The PDK used here is IHP SG13G2 with a modified .lib file: the timing, capacitance and power values were changed, while the .lef, .gds and wire RC files are unchanged. All results below are for the modified .lib, and differ from what the original PDK gives.

## config.mk

```make
export PLATFORM = ihp-sg13g2
export DESIGN_NAME = sram_mem_controller
export DESIGN_NICKNAME = d
export VERILOG_FILES = /design/src/rtl/arm_mem_pkg.sv /design/src/rtl/sram_wait_counter.sv /design/src/rtl/sram_mem_controller.sv
export SDC_FILE = /design/constraint.sdc
export NUM_CORES = 1
export LEC_CHECK = 0
export BUFFER_PORTS_ARGS = -buffer_cell sg13g2_buf_2
export CAP_MARGIN = 0
export CORE_ASPECT_RATIO = 1.75
export CORE_MARGIN = 17
export CORE_UTILIZATION = 34
export CTS_CLUSTER_DIAMETER = 120
export CTS_CLUSTER_SIZE = 7
export DETAILED_ROUTE_END_ITERATION = 10
export LIB_FILES = /design/modified/sg13g2_stdcell_typ_1p20V_25C.lib
export MAX_ROUTING_LAYER = Metal4
export SETUP_SLACK_MARGIN = 0.15
export SLEW_MARGIN = 40
export SYNTH_ARGS = -nofsm -noshare
export SYNTH_HDL_FRONTEND = slang
export SYNTH_SLANG_ARGS = --single-unit
```

## constraint.sdc

```tcl
create_clock -name clk -period 4.6 [get_ports clk]
set_input_delay 0.46 -clock clk [delete_from_list [all_inputs] [get_ports clk]]
set_output_delay 0.46 -clock clk [all_outputs]
set_load 0.02 [all_outputs]
```

## src/rtl/arm_mem_pkg.sv

```systemverilog
// Shared types and constants for the ARM MEM-stage external SRAM controller.
// Holds the controller state encoding and the SRAM geometry defaults.
package arm_mem_pkg;

    typedef enum logic [1:0] {
        IDLE = 2'd0,
        LOW  = 2'd1,
        HIGH = 2'd2,
        DONE = 2'd3
    } mem_state_e;

    localparam int unsigned BASE_ADDR_DEF = 32'd1024;
    localparam int unsigned SRAM_DATA_W   = 32'd16;
    localparam int unsigned SRAM_ADDR_W   = 32'd18;
    localparam int unsigned WAIT_W        = 32'd4;

endpackage

```

## src/rtl/sram_wait_counter.sv

```systemverilog
// Per-half-word wait-state counter: counts 0..WAIT_CYCLES-1 and flags the
// final cycle of a phase. clr has priority over en.
module sram_wait_counter
    import arm_mem_pkg::*;
#(
    parameter int unsigned WAIT_CYCLES = 32'd2
) (
    input  logic              clk,
    input  logic              rst_n,
    input  logic              clr,
    input  logic              en,
    output logic [WAIT_W-1:0] count,
    output logic              tc
);

    localparam logic [WAIT_W-1:0] LAST = WAIT_W'(WAIT_CYCLES - 32'd1);

    logic [WAIT_W-1:0] count_q;
    logic [WAIT_W-1:0] count_d;

    // Next count: clear, wrap at terminal count, or advance
    always_comb begin
        count_d = count_q;
        if (clr) begin
            count_d = {WAIT_W{1'b0}};
        end else if (en) begin
            count_d = (count_q == LAST) ? {WAIT_W{1'b0}} : count_q + {{(WAIT_W-1){1'b0}}, 1'b1};
        end else begin
            count_d = count_q;
        end
    end

    // Counter register
    always_ff @(posedge clk or negedge rst_n) begin
        if (!rst_n) begin
            count_q <= {WAIT_W{1'b0}};
        end else begin
            count_q <= count_d;
        end
    end

    assign count = count_q;
    assign tc    = (count_q == LAST);

endmodule

```

## src/rtl/sram_mem_controller.sv

```systemverilog
// Sequences 32-bit MEM-stage loads/stores as two half-word accesses on a
// 16-bit asynchronous SRAM; ready drops while an access is in flight.
module sram_mem_controller
    import arm_mem_pkg::*;
#(
    parameter int unsigned BASE_ADDR   = BASE_ADDR_DEF,
    parameter int unsigned ADDR_W      = SRAM_ADDR_W,
    parameter int unsigned WAIT_CYCLES = 32'd2
) (
    input  logic                   clk,
    input  logic                   rst_n,
    input  logic                   mem_read,
    input  logic                   mem_write,
    input  logic [31:0]            address,
    input  logic [31:0]            write_data,
    output logic [31:0]            read_data,
    output logic                   ready,
    output logic [ADDR_W-1:0]      sram_addr,
    output logic [SRAM_DATA_W-1:0] sram_dq_o,
    input  logic [SRAM_DATA_W-1:0] sram_dq_i,
    output logic                   sram_dq_oe,
    output logic                   sram_ce_n,
    output logic                   sram_oe_n,
    output logic                   sram_we_n
);

    localparam logic [WAIT_W-1:0] PRE_LAST = WAIT_W'(WAIT_CYCLES - 32'd2);

    mem_state_e               state_q, state_d;
    logic                     is_wr_q, is_wr_d;
    logic [ADDR_W-2:0]        off_q, off_d;
    logic [31:0]              wdata_q, wdata_d;
    logic [SRAM_DATA_W-1:0]   rd_lo_q, rd_lo_d;
    logic [31:0]              read_data_q, read_data_d;
    logic [ADDR_W-1:0]        sram_addr_q, sram_addr_d;
    logic [SRAM_DATA_W-1:0]   dq_o_q, dq_o_d;
    logic                     dq_oe_q, dq_oe_d;
    logic                     ce_n_q, ce_n_d;
    logic                     oe_n_q, oe_n_d;
    logic                     we_n_q, we_n_d;

    logic                     cnt_clr_s, cnt_en_s, cnt_tc_s;
    logic [WAIT_W-1:0]        cnt_s;
    logic [31:0]              off_full_s;
    logic                     busy_d_s, half_d_s, last_d_s;
    logic                     unused_off_s;

    assign off_full_s   = address - BASE_ADDR;
    assign unused_off_s = ^{off_full_s[31:ADDR_W+1], off_full_s[1:0]};

    sram_wait_counter #(.WAIT_CYCLES(WAIT_CYCLES)) u_wait (
        .clk   (clk),
        .rst_n (rst_n),
        .clr   (cnt_clr_s),
        .en    (cnt_en_s),
        .count (cnt_s),
        .tc    (cnt_tc_s)
    );

    // Next state, request latching, read capture and pad strobes for the next cycle
    always_comb begin
        state_d     = state_q;
        is_wr_d     = is_wr_q;
        off_d       = off_q;
        wdata_d     = wdata_q;
        rd_lo_d     = rd_lo_q;
        read_data_d = read_data_q;
        cnt_clr_s   = 1'b0;
        cnt_en_s    = 1'b0;
        sram_addr_d = sram_addr_q;
        dq_o_d      = dq_o_q;

        case (state_q)
            IDLE: begin
                cnt_clr_s = 1'b1;
                if (mem_write || mem_read) begin
                    is_wr_d = mem_write;
                    off_d   = off_full_s[ADDR_W:2];
                    wdata_d = write_data;
                    state_d = LOW;
                end else begin
                    state_d = IDLE;
                end
            end
            LOW: begin
                if (cnt_tc_s) begin
                    cnt_clr_s = 1'b1;
                    state_d   = HIGH;
                    rd_lo_d   = is_wr_q ? rd_lo_q : sram_dq_i;
                end else begin
                    cnt_en_s = 1'b1;
                end
            end
            HIGH: begin
                if (cnt_tc_s) begin
                    cnt_clr_s   = 1'b1;
                    state_d     = DONE;
                    read_data_d = is_wr_q ? read_data_q : {sram_dq_i, rd_lo_q};
                end else begin
                    cnt_en_s = 1'b1;
                end
            end
            DONE: begin
                cnt_clr_s = 1'b1;
                state_d   = IDLE;
            end
            default: begin
                cnt_clr_s = 1'b1;
                state_d   = IDLE;
            end
        endcase

        // A phase entry restarts the count at 0, which is never the last cycle
        busy_d_s = (state_d == LOW) || (state_d == HIGH);
        half_d_s = (state_d == HIGH);
        last_d_s = cnt_en_s && (cnt_s == PRE_LAST);
        ce_n_d   = ~busy_d_s;
        oe_n_d   = ~(busy_d_s && !is_wr_d);
        dq_oe_d  = busy_d_s && is_wr_d;
        we_n_d   = ~(busy_d_s && is_wr_d && !last_d_s);

        if (busy_d_s) begin
            sram_addr_d = {off_d, half_d_s};
            dq_o_d      = !is_wr_d ? dq_o_q : (half_d_s ? wdata_d[31:16] : wdata_d[15:0]);
        end else begin
            sram_addr_d = sram_addr_q;
            dq_o_d      = dq_o_q;
        end
    end

    // State, latched request and registered pad outputs
    always_ff @(posedge clk or negedge rst_n) begin
        if (!rst_n) begin
            state_q     <= IDLE;
            is_wr_q     <= 1'b0;
            off_q       <= {(ADDR_W-1){1'b0}};
            wdata_q     <= 32'h0000_0000;
            rd_lo_q     <= {SRAM_DATA_W{1'b0}};
            read_data_q <= 32'h0000_0000;
            sram_addr_q <= {ADDR_W{1'b0}};
            dq_o_q      <= {SRAM_DATA_W{1'b0}};
            dq_oe_q     <= 1'b0;
            ce_n_q      <= 1'b1;
            oe_n_q      <= 1'b1;
            we_n_q      <= 1'b1;
        end else begin
            state_q     <= state_d;
            is_wr_q     <= is_wr_d;
            off_q       <= off_d;
            wdata_q     <= wdata_d;
            rd_lo_q     <= rd_lo_d;
            read_data_q <= read_data_d;
            sram_addr_q <= sram_addr_d;
            dq_o_q      <= dq_o_d;
            dq_oe_q     <= dq_oe_d;
            ce_n_q      <= ce_n_d;
            oe_n_q      <= oe_n_d;
            we_n_q      <= we_n_d;
        end
    end

    assign ready      = (state_q == DONE) || ((state_q == IDLE) && !mem_read && !mem_write);
    assign read_data  = read_data_q;
    assign sram_addr  = sram_addr_q;
    assign sram_dq_o  = dq_o_q;
    assign sram_dq_oe = dq_oe_q;
    assign sram_ce_n  = ce_n_q;
    assign sram_oe_n  = oe_n_q;
    assign sram_we_n  = we_n_q;

endmodule

```

## ihp-sg13g2_excerpts/config.mk

```make
# From ihp-sg13g2/config.mk (excerpt)
# A value set with ?= is a default, which the design's own settings replace.
export DONT_USE_CELLS += \
sg13g2_lgcp_1 \
sg13g2_sighold \
sg13g2_slgcp_1 \
sg13g2_dfrbp_2
export MIN_ROUTING_LAYER    ?= Metal2
export MAX_ROUTING_LAYER    ?= Metal5
```

## ihp-sg13g2_excerpts/tech.lef

```lef
# From ihp-sg13g2/lef/sg13g2_tech.lef (excerpt)
LAYER Metal1
  TYPE ROUTING ;
  DIRECTION HORIZONTAL ;
  PITCH 0.42 ;
  WIDTH 0.16 ;
END Metal1
LAYER Metal2
  TYPE ROUTING ;
  DIRECTION VERTICAL ;
  PITCH 0.48 ;
  WIDTH 0.20 ;
END Metal2
LAYER Metal3
  TYPE ROUTING ;
  DIRECTION HORIZONTAL ;
  PITCH 0.42 ;
  WIDTH 0.20 ;
END Metal3
LAYER Metal4
  TYPE ROUTING ;
  DIRECTION VERTICAL ;
  PITCH 0.48 ;
  WIDTH 0.20 ;
END Metal4
LAYER Metal5
  TYPE ROUTING ;
  DIRECTION HORIZONTAL ;
  PITCH 0.42 ;
  WIDTH 0.20 ;
END Metal5
# From ihp-sg13g2/lef/sg13g2_stdcell.lef (excerpt)
SITE CoreSite
  CLASS CORE ;
  SIZE 0.48 BY 3.78 ;
END CoreSite
```

## ihp-sg13g2_excerpts/setRC.tcl

```tcl
# From ihp-sg13g2/setRC.tcl (excerpt)
# Resistance in kohm and capacitance in pF, per um of wire. Final timing uses extracted values instead.
set_layer_rc -layer Metal2 -resistance 2.53519E-03 -capacitance 1.69121E-04
set_layer_rc -layer Metal3 -resistance 1.54329E-03 -capacitance 1.82832E-04
set_layer_rc -layer Metal4 -resistance 6.31424E-04 -capacitance 1.66454E-04
set_layer_rc -layer Metal5 -resistance 6.84051E-04 -capacitance 8.57431E-05
set_wire_rc -signal -resistance 2.07259E-03 -capacitance 1.73072E-04
set_wire_rc -clock -resistance 2.48603E-03 -capacitance 1.44812E-04
```

## ihp-sg13g2_excerpts/modified/cells.lib

```liberty
/* Modified .lib (not the original IHP SG13G2 values) */
/* Excerpt of the modified library that the flow read. It holds, for a selection of cell families,
   the type with the most instances after synthesis (run 1). Some cells of the worst setup path
   after synthesis (run 1) are included. Delay tables are given for some arcs of that path, cut to
   the rows and columns near its slews and loads. The other tables are samples, cut to their first
   index points. Other cells, attributes and tables are omitted. */
/* /design/modified/sg13g2_stdcell_typ_1p20V_25C.lib (modified) */
library (sg13g2_stdcell_typ_1p20V_25C) {
  delay_model : table_lookup;
  capacitive_load_unit (1,pf);
  leakage_power_unit : "1pW";
  time_unit : "1ns";
  voltage_unit : "1V";
  nom_voltage : 1.2;
  power_lut_template (POWER_7x7ds1) {
    variable_1 : input_transition_time;
    variable_2 : total_output_net_capacitance;
  }
  lu_table_template (TIMING_DELAY_7x7ds1) {
    variable_1 : input_net_transition;
    variable_2 : total_output_net_capacitance;
  }
  power_lut_template (passive_POWER_7x1ds1) {
    variable_1 : input_transition_time;
  }
  cell (sg13g2_a21oi_1) {
    area : 9.072;
    cell_leakage_power : 140.807;
    pin (Y) {
      direction : "output";
      function : "!((A1*A2)+B1)";
      timing () {
        related_pin : "A1";
        timing_sense : negative_unate;
        timing_type : combinational;
        cell_rise (TIMING_DELAY_7x7ds1) {
          index_1 ("0.0186, 0.0966");
          index_2 ("0.001, 0.0234");
          values ( \
            "0.0745872, 0.284138", \
            "0.11551, 0.335748" \
          );
        }
      }
    }
    pin (A1) {
      direction : "input";
      capacitance : 0.00464144;
    }
    pin (A2) {
      direction : "input";
      capacitance : 0.00469621;
    }
    pin (B1) {
      direction : "input";
      capacitance : 0.00443257;
    }
  }
  cell (sg13g2_buf_4) {
    area : 14.5152;
    pin (X) {
      direction : "output";
      function : "A";
      timing () {
        related_pin : "A";
        timing_sense : positive_unate;
        timing_type : combinational;
        cell_rise (TIMING_DELAY_7x7ds1) {
          index_1 ("0.0186, 0.0966");
          index_2 ("0.001, 0.0936, 0.156");
          values ( \
            "0.107003, 0.221173, 0.287646", \
            "0.169969, 0.285925, 0.352052" \
          );
        }
        cell_fall (TIMING_DELAY_7x7ds1) {
          index_1 ("0.0186, 0.0966");
          index_2 ("0.001, 0.0936, 0.156");
          values ( \
            "0.0942913, 0.191235, 0.244709", \
            "0.150766, 0.249233, 0.302944" \
          );
        }
      }
    }
    pin (A) {
      direction : "input";
      capacitance : 0.0039613;
    }
  }
  cell (sg13g2_buf_8) {
    area : 23.5872;
    cell_leakage_power : 727.325;
    pin (X) {
      direction : "output";
      function : "A";
      internal_power () {
        related_pin : "A";
        rise_power (POWER_7x7ds1) {
          index_1 ("0.0186, 0.0966, 0.174");
          index_2 ("0.001, 0.1872, 0.312");
          values ( \
            "0.0387513, 0.0431832, 0.0434074", \
            "0.037988, 0.0410547, 0.0421151", \
            "0.038465, 0.0404128, 0.040655" \
          );
        }
      }
    }
    pin (A) {
      direction : "input";
      capacitance : 0.00916538;
    }
  }
  cell (sg13g2_dfrbpq_1) {
    area : 48.9888;
    cell_leakage_power : 444.149;
    pin (Q) {
      direction : "output";
      function : "IQ";
      timing () {
        related_pin : "CLK";
        timing_sense : non_unate;
        timing_type : rising_edge;
        cell_fall (TIMING_DELAY_7x7ds1) {
          index_1 ("0.0186, 0.0966");
          index_2 ("0.001, 0.0234");
          values ( \
            "0.246856, 0.334589", \
            "0.30703, 0.394965" \
          );
        }
      }
    }
    pin (CLK) {
      direction : "input";
      capacitance : 0.00290816;
      internal_power () {
        rise_power (passive_POWER_7x1ds1) {
          index_1 ("0.0186, 0.0966, 0.174");
          values ( \
            "0.00640714, 0.00618309, 0.0061984" \
          );
        }
      }
    }
    pin (D) {
      direction : "input";
      capacitance : 0.0014906;
    }
    pin (RESET_B) {
      direction : "input";
      capacitance : 0.00534099;
    }
    ff (IQ,IQN) {
      clear : "RESET_B'";
      clocked_on : "CLK";
      next_state : "D";
    }
  }
  cell (sg13g2_inv_1) {
    area : 5.4432;
    cell_leakage_power : 62.3732;
    pin (Y) {
      direction : "output";
      function : "!(A)";
      timing () {
        related_pin : "A";
        timing_sense : negative_unate;
        timing_type : combinational;
        cell_rise (TIMING_DELAY_7x7ds1) {
          index_1 ("0.0186, 0.0966");
          index_2 ("0.001, 0.0234, 0.039");
          values ( \
            "0.0289962, 0.119705, 0.180673", \
            "0.0561651, 0.179604, 0.243002" \
          );
        }
      }
    }
    pin (A) {
      direction : "input";
      capacitance : 0.00381371;
    }
  }
  cell (sg13g2_mux2_1) {
    area : 18.144;
    cell_leakage_power : 394.142;
    pin (X) {
      direction : "output";
      function : "(!S*A0)+(S*A1)";
      internal_power () {
        related_pin : "S";
        rise_power (POWER_7x7ds1) {
          index_1 ("0.0186, 0.0966, 0.174");
          index_2 ("0.001, 0.0234");
          values ( \
            "0.00671681, 0.00699845", \
            "0.00664922, 0.00691658", \
            "0.00662613, 0.0068411" \
          );
        }
      }
    }
    pin (A0) {
      direction : "input";
      capacitance : 0.00308641;
    }
    pin (A1) {
      direction : "input";
      capacitance : 0.00320192;
    }
    pin (S) {
      direction : "input";
      capacitance : 0.00560584;
    }
  }
  cell (sg13g2_mux2_2) {
    area : 19.9584;
    pin (X) {
      direction : "output";
      function : "(!S*A0)+(S*A1)";
      timing () {
        related_pin : "A1";
        timing_sense : positive_unate;
        timing_type : combinational;
        cell_fall (TIMING_DELAY_7x7ds1) {
          index_1 ("0.0186, 0.0966, 0.174");
          index_2 ("0.001, 0.0468");
          values ( \
            "0.117097, 0.20561", \
            "0.1503, 0.239162", \
            "0.178017, 0.268907" \
          );
        }
      }
    }
    pin (A0) {
      direction : "input";
      capacitance : 0.00307701;
    }
    pin (A1) {
      direction : "input";
      capacitance : 0.00319155;
    }
    pin (S) {
      direction : "input";
      capacitance : 0.00559682;
    }
  }
  cell (sg13g2_nand2_1) {
    area : 7.2576;
    cell_leakage_power : 131.618;
    pin (Y) {
      direction : "output";
      function : "!(A*B)";
    }
    pin (A) {
      direction : "input";
      capacitance : 0.00323224;
    }
    pin (B) {
      direction : "input";
      capacitance : 0.00333549;
    }
  }
  cell (sg13g2_nand3b_1) {
    area : 12.7008;
    pin (Y) {
      direction : "output";
      function : "!(!A_N*B*C)";
      timing () {
        related_pin : "B";
        timing_sense : negative_unate;
        timing_type : combinational;
        cell_fall (TIMING_DELAY_7x7ds1) {
          index_1 ("0.0186, 0.0966");
          index_2 ("0.001, 0.0234");
          values ( \
            "0.0567938, 0.194344", \
            "0.0818382, 0.228198" \
          );
        }
      }
    }
    pin (A_N) {
      direction : "input";
      capacitance : 0.00248927;
    }
    pin (B) {
      direction : "input";
      capacitance : 0.00332986;
    }
    pin (C) {
      direction : "input";
      capacitance : 0.00334862;
    }
  }
  cell (sg13g2_nor2_1) {
    area : 7.2576;
    cell_leakage_power : 86.2404;
    pin (Y) {
      direction : "output";
      function : "!(A+B)";
    }
    pin (A) {
      direction : "input";
      capacitance : 0.00334475;
    }
    pin (B) {
      direction : "input";
      capacitance : 0.00321097;
    }
  }
  cell (sg13g2_nor2_2) {
    area : 10.8864;
    pin (Y) {
      direction : "output";
      function : "!(A+B)";
      timing () {
        related_pin : "A";
        timing_sense : negative_unate;
        timing_type : combinational;
        cell_rise (TIMING_DELAY_7x7ds1) {
          index_1 ("0.0966, 0.174");
          index_2 ("0.001, 0.0234");
          values ( \
            "0.0821738, 0.179336", \
            "0.0977134, 0.210556" \
          );
        }
      }
    }
    pin (A) {
      direction : "input";
      capacitance : 0.00638365;
    }
    pin (B) {
      direction : "input";
      capacitance : 0.00616475;
    }
  }
  cell (sg13g2_o21ai_1) {
    area : 9.072;
    cell_leakage_power : 120.308;
    pin (Y) {
      direction : "output";
      function : "!((A1+A2)*B1)";
      timing () {
        related_pin : "A1";
        timing_sense : negative_unate;
        timing_type : combinational;
        cell_rise (TIMING_DELAY_7x7ds1) {
          index_1 ("0.0186, 0.0966, 0.174");
          index_2 ("0.001, 0.0234");
          values ( \
            "0.0701836, 0.234808", \
            "0.100116, 0.268834", \
            "0.119578, 0.297953" \
          );
        }
      }
    }
    pin (A1) {
      direction : "input";
      capacitance : 0.00455159;
    }
    pin (A2) {
      direction : "input";
      capacitance : 0.00450981;
    }
    pin (B1) {
      direction : "input";
      capacitance : 0.004333;
    }
  }
  cell (sg13g2_xor2_1) {
    area : 14.5152;
    cell_leakage_power : 186.665;
    pin (X) {
      direction : "output";
      function : "(A^B)";
      timing () {
        related_pin : "A";
        timing_sense : non_unate;
        timing_type : combinational;
        cell_rise (TIMING_DELAY_7x7ds1) {
          index_1 ("0.0186, 0.0966, 0.174");
          index_2 ("0.001, 0.0234, 0.039");
          values ( \
            "0.0763441, 0.247867, 0.365343", \
            "0.113541, 0.290897, 0.408755", \
            "0.136305, 0.327119, 0.445964" \
          );
        }
      }
    }
    pin (A) {
      direction : "input";
      capacitance : 0.0064347;
    }
    pin (B) {
      direction : "input";
      capacitance : 0.00575188;
    }
  }
}
```

(results with the modified .lib)
[The excerpt's cells in the synthesized netlist (run 1)]
Instances and area
  dfrbpq_1: count 142, total area 6956.4 um^2
  mux2_1: count 134, total area 2431.3 um^2
  nor2_1: count 19, total area 137.9 um^2
  a21oi_1: count 11, total area 99.8 um^2
  buf_8: count 8, total area 188.7 um^2
  mux2_2: count 8, total area 159.7 um^2
  buf_4: count 7, total area 101.6 um^2
  nand2_1: count 6, total area 43.5 um^2
  xor2_1: count 5, total area 72.6 um^2
  inv_1: count 5, total area 27.2 um^2
  o21ai_1: count 3, total area 27.2 um^2
  nand3b_1: count 2, total area 25.4 um^2
  nor2_2: count 2, total area 21.8 um^2
  types not in the excerpt (15): count 32, total area 388.2 um^2
  all cells: count 384, total area 10681.3 um^2

[Slew, load and delay along the worst setup path after synthesis (run 1)]
OpenSTA, ideal clock, no wires.
Start of the path
  kind: register -> register
  clock arrival at the launching flip-flop: 0.0000 ns
Arc by arc
  dfrbpq_1: arc CLK to Q, transitions rise to fall, input transition 0.0000 ns, fanout 4, output load 0.0193 pF, arc delay 0.3043 ns
  nor2_2: arc A to Y, transitions fall to rise, input transition 0.1073 ns, fanout 2, output load 0.0081 pF, arc delay 0.1159 ns
  nand3b_1: arc B to Y, transitions rise to fall, input transition 0.0831 ns, fanout 1, output load 0.0038 pF, arc delay 0.0956 ns
  buf_4: arc A to X, transitions fall to fall, input transition 0.0681 ns, fanout 8, output load 0.0381 pF, arc delay 0.1693 ns
  mux2_2: arc S to X, transitions fall to rise, input transition 0.0673 ns, fanout 1, output load 0.0041 pF, arc delay 0.1538 ns
  buf_4: arc A to X, transitions rise to rise, input transition 0.0336 ns, fanout 7, output load 0.0381 pF, arc delay 0.1650 ns
  buf_4: arc A to X, transitions rise to rise, input transition 0.0827 ns, fanout 10, output load 0.0566 pF, arc delay 0.2281 ns
  mux2_1: arc S to X, transitions rise to fall, input transition 0.1106 ns, fanout 1, output load 0.0032 pF, arc delay 0.1822 ns
  mux2_2: arc A1 to X, transitions fall to fall, input transition 0.0361 ns, fanout 1, output load 0.0015 pF, arc delay 0.1255 ns
At the end point
  arrival time: 1.5396 ns
  required time: 4.4020 ns
  path slack: 2.8624 ns

(results with the modified .lib)
==> results of run 1 <==
worst max-delay path: stages, from the launching register on:
cell	delay, ns
dfrbpq_1	0.35
nor2_2	0.13
nand3b_1	0.38
nor3_2	0.61
buf_1	0.40
buf_1	0.44
mux2_1	0.25
flip-flops by register name, summed over array words and instances (netlist names):
signal        flops
is_wr_q           1
off_q            17
rd_lo_q          16
read_data        32
sram_addr        18
sram_ce_n         1
sram_dq_o        16
sram_dq_oe        1
sram_oe_n         1
sram_we_n         1
state_q           2
u_wait.count      4
wdata_q          32
placed cells by master (no fill, tap or decap), drive strengths merged:
cell type / count
nor3: 5
nor2b: 6
dfrbpq: 142
buf: 243
nand3: 2
nor2: 21
inv: 8
a21o: 1
nand3b: 2
nand2: 6
a21oi: 12
nor4: 1
nand2b: 4
a22oi: 1
xnor2: 4
o21ai: 3
mux2: 142
xor2: 5
area by class of cell:
| class | instances | area [um^2] |
|---|---|---|
| fill | 1780 | 17300 |
| multi-input combinational | 215 | 3310 |
| inverter | 8 | 52.6 |
| clock buffer | 63 | 1630 |
| timing repair buffer | 180 | 1560 |
| sequential | 142 | 6960 |
through the flow:
step / std cells / hold slack [ns] / instance area, um^2 / util, %
after floorplan: 384 / 0.424 / 10700 / -
after global placement: 545 / 0.436 / 11900 / 38.6
after detailed placement: 545 / 0.438 / 11900 / 38.6
after CTS: 608 / 0.0630 / 13500 / 43.9
after global routing: 608 / 0.0525 / 13500 / 43.9
final: 608 / 0.107 / 13500 / 43.9
power breakdown:
part | switching (mW) | total [mW] | internal, mW
Clock | 0.463 | 1.62 | 1.15
Sequential | 0.179 | 1.63 | 1.45
Combinational | 0.639 | 1.24 | 0.606
Total | 1.28 | 4.49 | 3.21
logic make-up after synthesis:
group                     count (synthesis)  synth area share [%]
DFF                                     142                  65.1
muxes                                   142                  24.3
xor gates and xnor gates                  9                  1.22
and+or+nand+nor                          47                  3.96
buffers and inverters                    27                  3.89
AOI/OAI and AO/OA                        17                  1.55
path summary, 6_finish.rpt:
| path | cells after the start | to | slack, ns |
|---|---|---|---|
| worst min register to register | 1 | read_data[14] | 0.45 |
| worst max-delay path | 6 | read_data[25] | 1.85 |
| worst min-delay path | 2 | rd_lo_q[5] | 0.11 |
| worst max register to register | 6 | read_data[25] | 1.85 |
| min in group asynchronous | 1 | rd_lo_q[0] | 0.26 |
| max in group asynchronous | 4 | rd_lo_q[12] | 3.02 |
routing by layer:
layer	GRT usage [%]	part of all wire, %	wire (um)	vias to the layer above
Metal4	0	0.43	84	0
Metal3	8.97	44	8510	11
Metal5	-	0	0	-
Metal2	15.1	56	10700	1684
Metal1	-	-	-	1900
==> metrics.sh, run 1 <==
RUN_STATUS='finished with violations'
FAILING_CHECKS='max-fanout violations'
POST_ROUTE_CELLS_DRIVE_ABOVE_1_SHARE_PCT=36.3
SYNTH_CELLS=384
GRT_START_MAX_NET_PINS=17
DIEWIDTH_UM=168
TOTAL_COUNT_OF_MAX_TRANSITION_VIOLATIONS_IN_THE_FINAL_REPORT=0
CRITICAL_PATH.MAX_FANOUT=8
SYNTH_FF_TYPE='dfrbpq_1'
CLOCK-SINKS=142
DIE-HEIGHT_UM=268
SLEW-LIMIT-HEADROOM_PCT=73.4
FIRST_PASS_GRT_WIRE_LENGTH_UM=29500
POST_SYNTH_INSTANCE_AREA_UM2=10700
TRITONCTS='built'
NUMBER_OF_GLOBAL_ROUTE_VIAS_BEFORE_REPAIR=4075
TAP_CELLS=0
CTS.CLK_SLEW.WORST_PATHS_NS=0.04
CTS_BUFS_INSERTED=49
LEAKAGEPOWER_nW=1110
DETAIL_ROUTE.ITER0.VIOLATIONS=131
FINALSETUPVIOLCOUNT=0
YS_SEQ_AREA_SHARE_PCT=65.1
CORE-AREA_UM2=30800
WORST_CLOCK_SKEW_NS=0.00955
GRT_USE_TOTAL_PCT=8.10
YOSYS.AREA.TOP_TYPE_SHARE_PCT=65.1
TIMING.RR.START='u_wait.count[2]'
SYNTH.FF_LATCH_COUNT=142
STARTPOINT='u_wait.count[2]'
SYNTH_CELL_TYPES=28
SYN_AREA_PER_CELL_UM2=27.8
DETAIL-ROUTE-ANTENNA-NETS=0
DETAIL_ROUTE.WIRELENGTH_UM=19300
SYN_NETS=468
SETUP_WS_NS=1.85
POST_ROUTE_SETUP_TNS_NS=0
P_R_AREA_GROWTH_VS_SYN_PCT=26.5
WORSTMARGINPINSLEW_NS=0.666
DETAILEDROUTE.FIRSTPASSITERATIONCOUNT=4
SYNTH_TOP_CELLS_BY_COUNT='142 x dfrbpq_1, 134 x mux2_1, 19 x nor2_1, 11 x a21oi_1'
N_ANTENNA_CELL=0
TIMING.FMAX_MHz=364
CTS.REPAIR.RESIZED=0
SYNTH_LARGEST_AREA_CELL='dfrbpq_1'
GP_WEIGHTED_CONGESTION=0.663
CTS_SETUP_BUFFERS=0
CAP_VIOLATIONS=0
CTS_ROOT_BUF='buf_8'
SYNTHESIS.YOSYS.WARNINGS=1
HOLDCRITPATHCLASS='input pin to register'
DETAIL_ROUTE.VIAS_PER_CELL=5.91
TIMING.SETUP.CRITICAL_PATH_CLASS='register to register'
TOTAL_CONGESTION_OVERFLOW_AFTER_GLOBAL_ROUTING=0
PRECTSSETUPSLACK_NS=1.84
HTREE_NUM_LEVELS=5
FP.DIEAREA_UM2=45100
REQUIRED_NS=5.02
RSZ0062_AT_GRT='false'
MAX-VDD-IR-DROP_mV=2.40
VIAS_AFTER_DETAILED_ROUTING=3595
FLOORPLAN.INITIALDENSITY_PCT=34.7
PERIOD_MINUS_SLACK_NS=2.75
DETAIL_ROUTE.WL_PER_CELL_UM=31.8
CTS_HOLD_BUFFERS=0
POST-DP-HPWL_UM=14400
DRCVIOLATIONCOUNT=0
FIN_TOTAL_PWR_mW=4.49
CP_DATA_ARRIVAL_TIME_NS=3.17
YOSYS-TOP-CELLS-AREA='dfrbpq_1 65%, mux2_1 23%, buf_8 1.8%, mux2_2 1.5%, nor2_1 1.3%'
POWERDENSITY_nW_PER_UM2=332
MOST_INSTANTIATED_LIBRARY_CELL_AFTER_SYNTHESIS='dfrbpq_1'
HOLD_VIOL=0
GRT_ANTENNA_BEFORE_REPAIR=0
WORST_HOLD_STARTPOINT='sram_dq_i[5]'
FINAL_MIN_PERIOD_OVER_CLOCK_PERIOD_PCT=59.7
CORE.ROWCOUNT=61
NUM-NETS-FINAL=680
STARTPOINT_TYPE='register'
FLOORPLAN.IO_PINS=155
MAX-CLOCK-PATH-BUFFERS=3
NUMBER_OF_MAX_FANOUT_VIOLATIONS_IN_THE_FINAL_REPORT=1
CRIT_PATH_END_KIND='register'
CLKLATENCYLATEPIN_NS=0.61
PORTBUFFERS=139
No activity file was read; power rests on OpenSTA's default activity.
==> run 2, diff against run 1 <==
==> constraint.sdc (replaced) <==
create_clock -name clk -period 2.35 [get_ports clk]
set_input_delay 0.235 -clock clk [delete_from_list [all_inputs] [get_ports clk]]
set_output_delay 0.235 -clock clk [all_outputs]
set_load 0.02 [all_outputs]
(results with the modified .lib)
==> run 2 against run 1 <==
  * Clock skew up 0.0014 ns
  * Flip-flop and latch count unchanged
  * Design area up 8.7%
  * Highest routed layer unchanged
  * Largest power group unchanged
  * Non-clock buffer count up 71
  * The run still ends with max-fanout violations unresolved
  * Worst hold slack worse by 0.068 ns
  * Critical path depth up 2
  * Clock power up 96%
  * Cell count up 12%
  * Sequential power up 96%
  * Sequential share of layout area down 4.1 points
==> metrics.sh, run 2 (same netlist as run 1, synthesis figures left out) <==
STARTPOINT_TYPE='register'
CP_DATA_ARRIVAL_TIME_NS=2.47  # -0.70 ns
SLEW-LIMIT-HEADROOM_PCT=85.6  # +12 points
FINALSETUPVIOLCOUNT=0  # unchanged
P_R_AREA_GROWTH_VS_SYN_PCT=37.5
DETAIL_ROUTE.WIRELENGTH_UM=20200  # +4.4%
HTREE_NUM_LEVELS=5  # unchanged
CTS_ROOT_BUF='buf_8'
WORSTMARGINPINSLEW_NS=0.362  # -0.304 ns
FLOORPLAN.IO_PINS=155  # unchanged
TAP_CELLS=0  # unchanged
DETAIL_ROUTE.WL_PER_CELL_UM=29.7  # -6.5%
POST-DP-HPWL_UM=14700  # +2.2%
CTS.CLK_SLEW.WORST_PATHS_NS=0.04  # about the same
CLKLATENCYLATEPIN_NS=0.62  # about the same
TIMING.RR.START='u_wait.count[2]'
FLOORPLAN.INITIALDENSITY_PCT=34.7  # unchanged
VIAS_AFTER_DETAILED_ROUTING=3780  # +5.1%
CRITICAL_PATH.MAX_FANOUT=8  # unchanged
FIRST_PASS_GRT_WIRE_LENGTH_UM=31500  # +6.6%
TOTAL_COUNT_OF_MAX_TRANSITION_VIOLATIONS_IN_THE_FINAL_REPORT=0  # unchanged
PORTBUFFERS=139  # unchanged
POST_DP_CELL_AREA_UM2=12100  # +1.5%
TRITONCTS='built'
DETAIL_ROUTE.ITER0.VIOLATIONS=130  # -0.76%
GRT_ANTENNA_BEFORE_REPAIR=0  # unchanged
CPPEAKSTAGEDELAY_NS=0.36  # -0.25 ns
HOLDCRITPATHCLASS='input pin to asynchronous set/reset pin'
FINALINSTANCEAREA_UM2=14700  # +8.7%
REQUIRED_NS=2.78  # -2.24 ns
NUM-NETS-FINAL=751  # +10%
NUMBER_OF_GLOBAL_ROUTE_VIAS_BEFORE_REPAIR=4365  # +7.1%
TIMING.FMAX_MHz=491  # +35%
LAYOUT_COMMON_CELLS='168 x buf_2, 142 x dfrbpq_1, 134 x mux2_1, 59 x dlygate4sd3_1, 36 x buf_8'
TOTAL_CONGESTION_OVERFLOW_AFTER_GLOBAL_ROUTING=0  # unchanged
GRT_START_MAX_NET_PINS=17  # unchanged
FAILING_CHECKS='max-fanout violations'
BUFFERS_INVERTERS_ON_CRITICAL_PATH=3  # +1
NUMBER_OF_MAX_FANOUT_VIOLATIONS_IN_THE_FINAL_REPORT=1  # unchanged
PERIOD_MINUS_SLACK_NS=2.04  # -0.710 ns
MAX-CLOCK-PATH-BUFFERS=3  # unchanged
HOLD_VIOL=0  # unchanged
PLACED_CELLS=555  # +1.8%
N_ANTENNA_CELL=0  # unchanged
WORST_CLOCK_SKEW_NS=0.0110  # +0.00143 ns
DETAILEDROUTE.FIRSTPASSITERATIONCOUNT=4  # unchanged
CAP_VIOLATIONS=0  # unchanged
CTS_BUFS_INSERTED=49  # unchanged
DETAIL-ROUTE-ANTENNA-NETS=0  # unchanged
CLOCK-SINKS=142  # unchanged
TIMING.CRITICAL_PATH.SLOWEST_STAGE_CELL='dfrbpq_1'
DIEWIDTH_UM=168  # unchanged
STARTPOINT='u_wait.count[2]'
CRIT_PATH_END_KIND='register'
TIMING.SETUP.CRITICAL_PATH_CLASS='register to register'
CRITICAL_PATH.CELL_CHAIN='nor2_2, nand3b_1, buf_1, nand2b_1, nor2_1, buf_8, buf_2, mux2_1'
MAX-VDD-IR-DROP_mV=5.40  # +130%
DIE-HEIGHT_UM=268  # unchanged
RUN_STATUS='finished with violations'
RSZ0062_AT_GRT='true'
DRCVIOLATIONCOUNT=0  # unchanged
TIMING.CRITICAL_PATH.MAX_DELAY_FAMILY='buffers and inverters'
CORE-AREA_UM2=30800  # unchanged
FINAL_MIN_PERIOD_OVER_CLOCK_PERIOD_PCT=86.7  # +27 points
FP.DIEAREA_UM2=45100  # unchanged
POST_ROUTE_CELLS_DRIVE_ABOVE_1_SHARE_PCT=36.1  # -0.27 points
POWERDENSITY_nW_PER_UM2=610  # +83%
LEAKAGEPOWER_nW=1080  # -3.1%
GRT_USE_TOTAL_PCT=8.62  # +0.52 points
GP_WEIGHTED_CONGESTION=0.657  # -0.98%
CORE.ROWCOUNT=61  # unchanged
STDCELL_COUNT=679  # +12%
POST_ROUTE_SETUP_TNS_NS=0  # unchanged
FINAL_COMMON_CELL='buf_2'
DETAIL_ROUTE.VIAS_PER_CELL=5.57  # -5.8%
==> run 2: cell count changes in the layout (fill, tap and decap cells not counted) <==
| cell | change |
|---|---|
| dlygate4sd3_1 | +59 |
| buf_4 | +7 |
| buf_8 | +3 |
| buf_1 | -12 |
| buf_2 | +14 |
==> run 2: what timing repair did <==
| action | 4_1_cts | 5_1_grt |
|---|---|---|
| setup endpoints to repair | 16 | 20 |
| endpoints found under the hold margin | 82 | 0 |
| hold buffers | 59 | 0 |
| setup buffers | 2 | 0 |
| gates resized for setup | 1 | 4 |
| gates cloned | 0 | 0 |
==> run 2: worst paths after layout <==
path                                   endpoint  slack (ns)  depth (start not counted)
worst min-delay path                wdata_q[27]        0.04                          1
worst max register to register      rd_lo_q[15]        0.31                          8
max in group asynchronous       u_wait.count[0]        1.45                          3
min in group clk                       off_q[9]        0.04                          3
worst min register to register         off_q[3]        0.45                          1
worst max-delay path                rd_lo_q[15]        0.31                          8
==> run 2: report_power, final <==
group | switching, mW | internal [mW]
Combinational | 1.28 | 1.31
Sequential | 0.349 | 2.84
Clock | 0.915 | 2.26
==> run 2: per-stage QoR <==
stage          utilization [%]  power, mW  hold WS (ns)  worst slack, ns
6_report                  47.7       8.95        0.0389            0.313
3_5_place_dp              39.2       5.76         0.438            0.133
5_1_grt                   47.7       9.46       0.00909            0.122
4_1_cts                   47.7       9.05      0.000364            0.223
3_3_place_gp              39.2       5.67         0.436            0.165
2_1_floorplan                -       4.89         0.390            0.612
==> run 2: final cells by class <==
type                    count  area [um^2]
multi-input cells         215         3310
repair buffers            251         2740
inverters                   8         52.6
fillers                  1660        16100
flip-flops and latches    142         6960
clock buffers              63         1630
==> run 2: layer usage <==
layer   global-route usage, %  vias to the layer above  routed length (um)
Metal3                   9.31                        6                8650
Metal4                      0                        0                  10
Metal2                   16.3                     1726               11500
Metal5                      -                        -                   0
Metal1                      -                     2048                   -
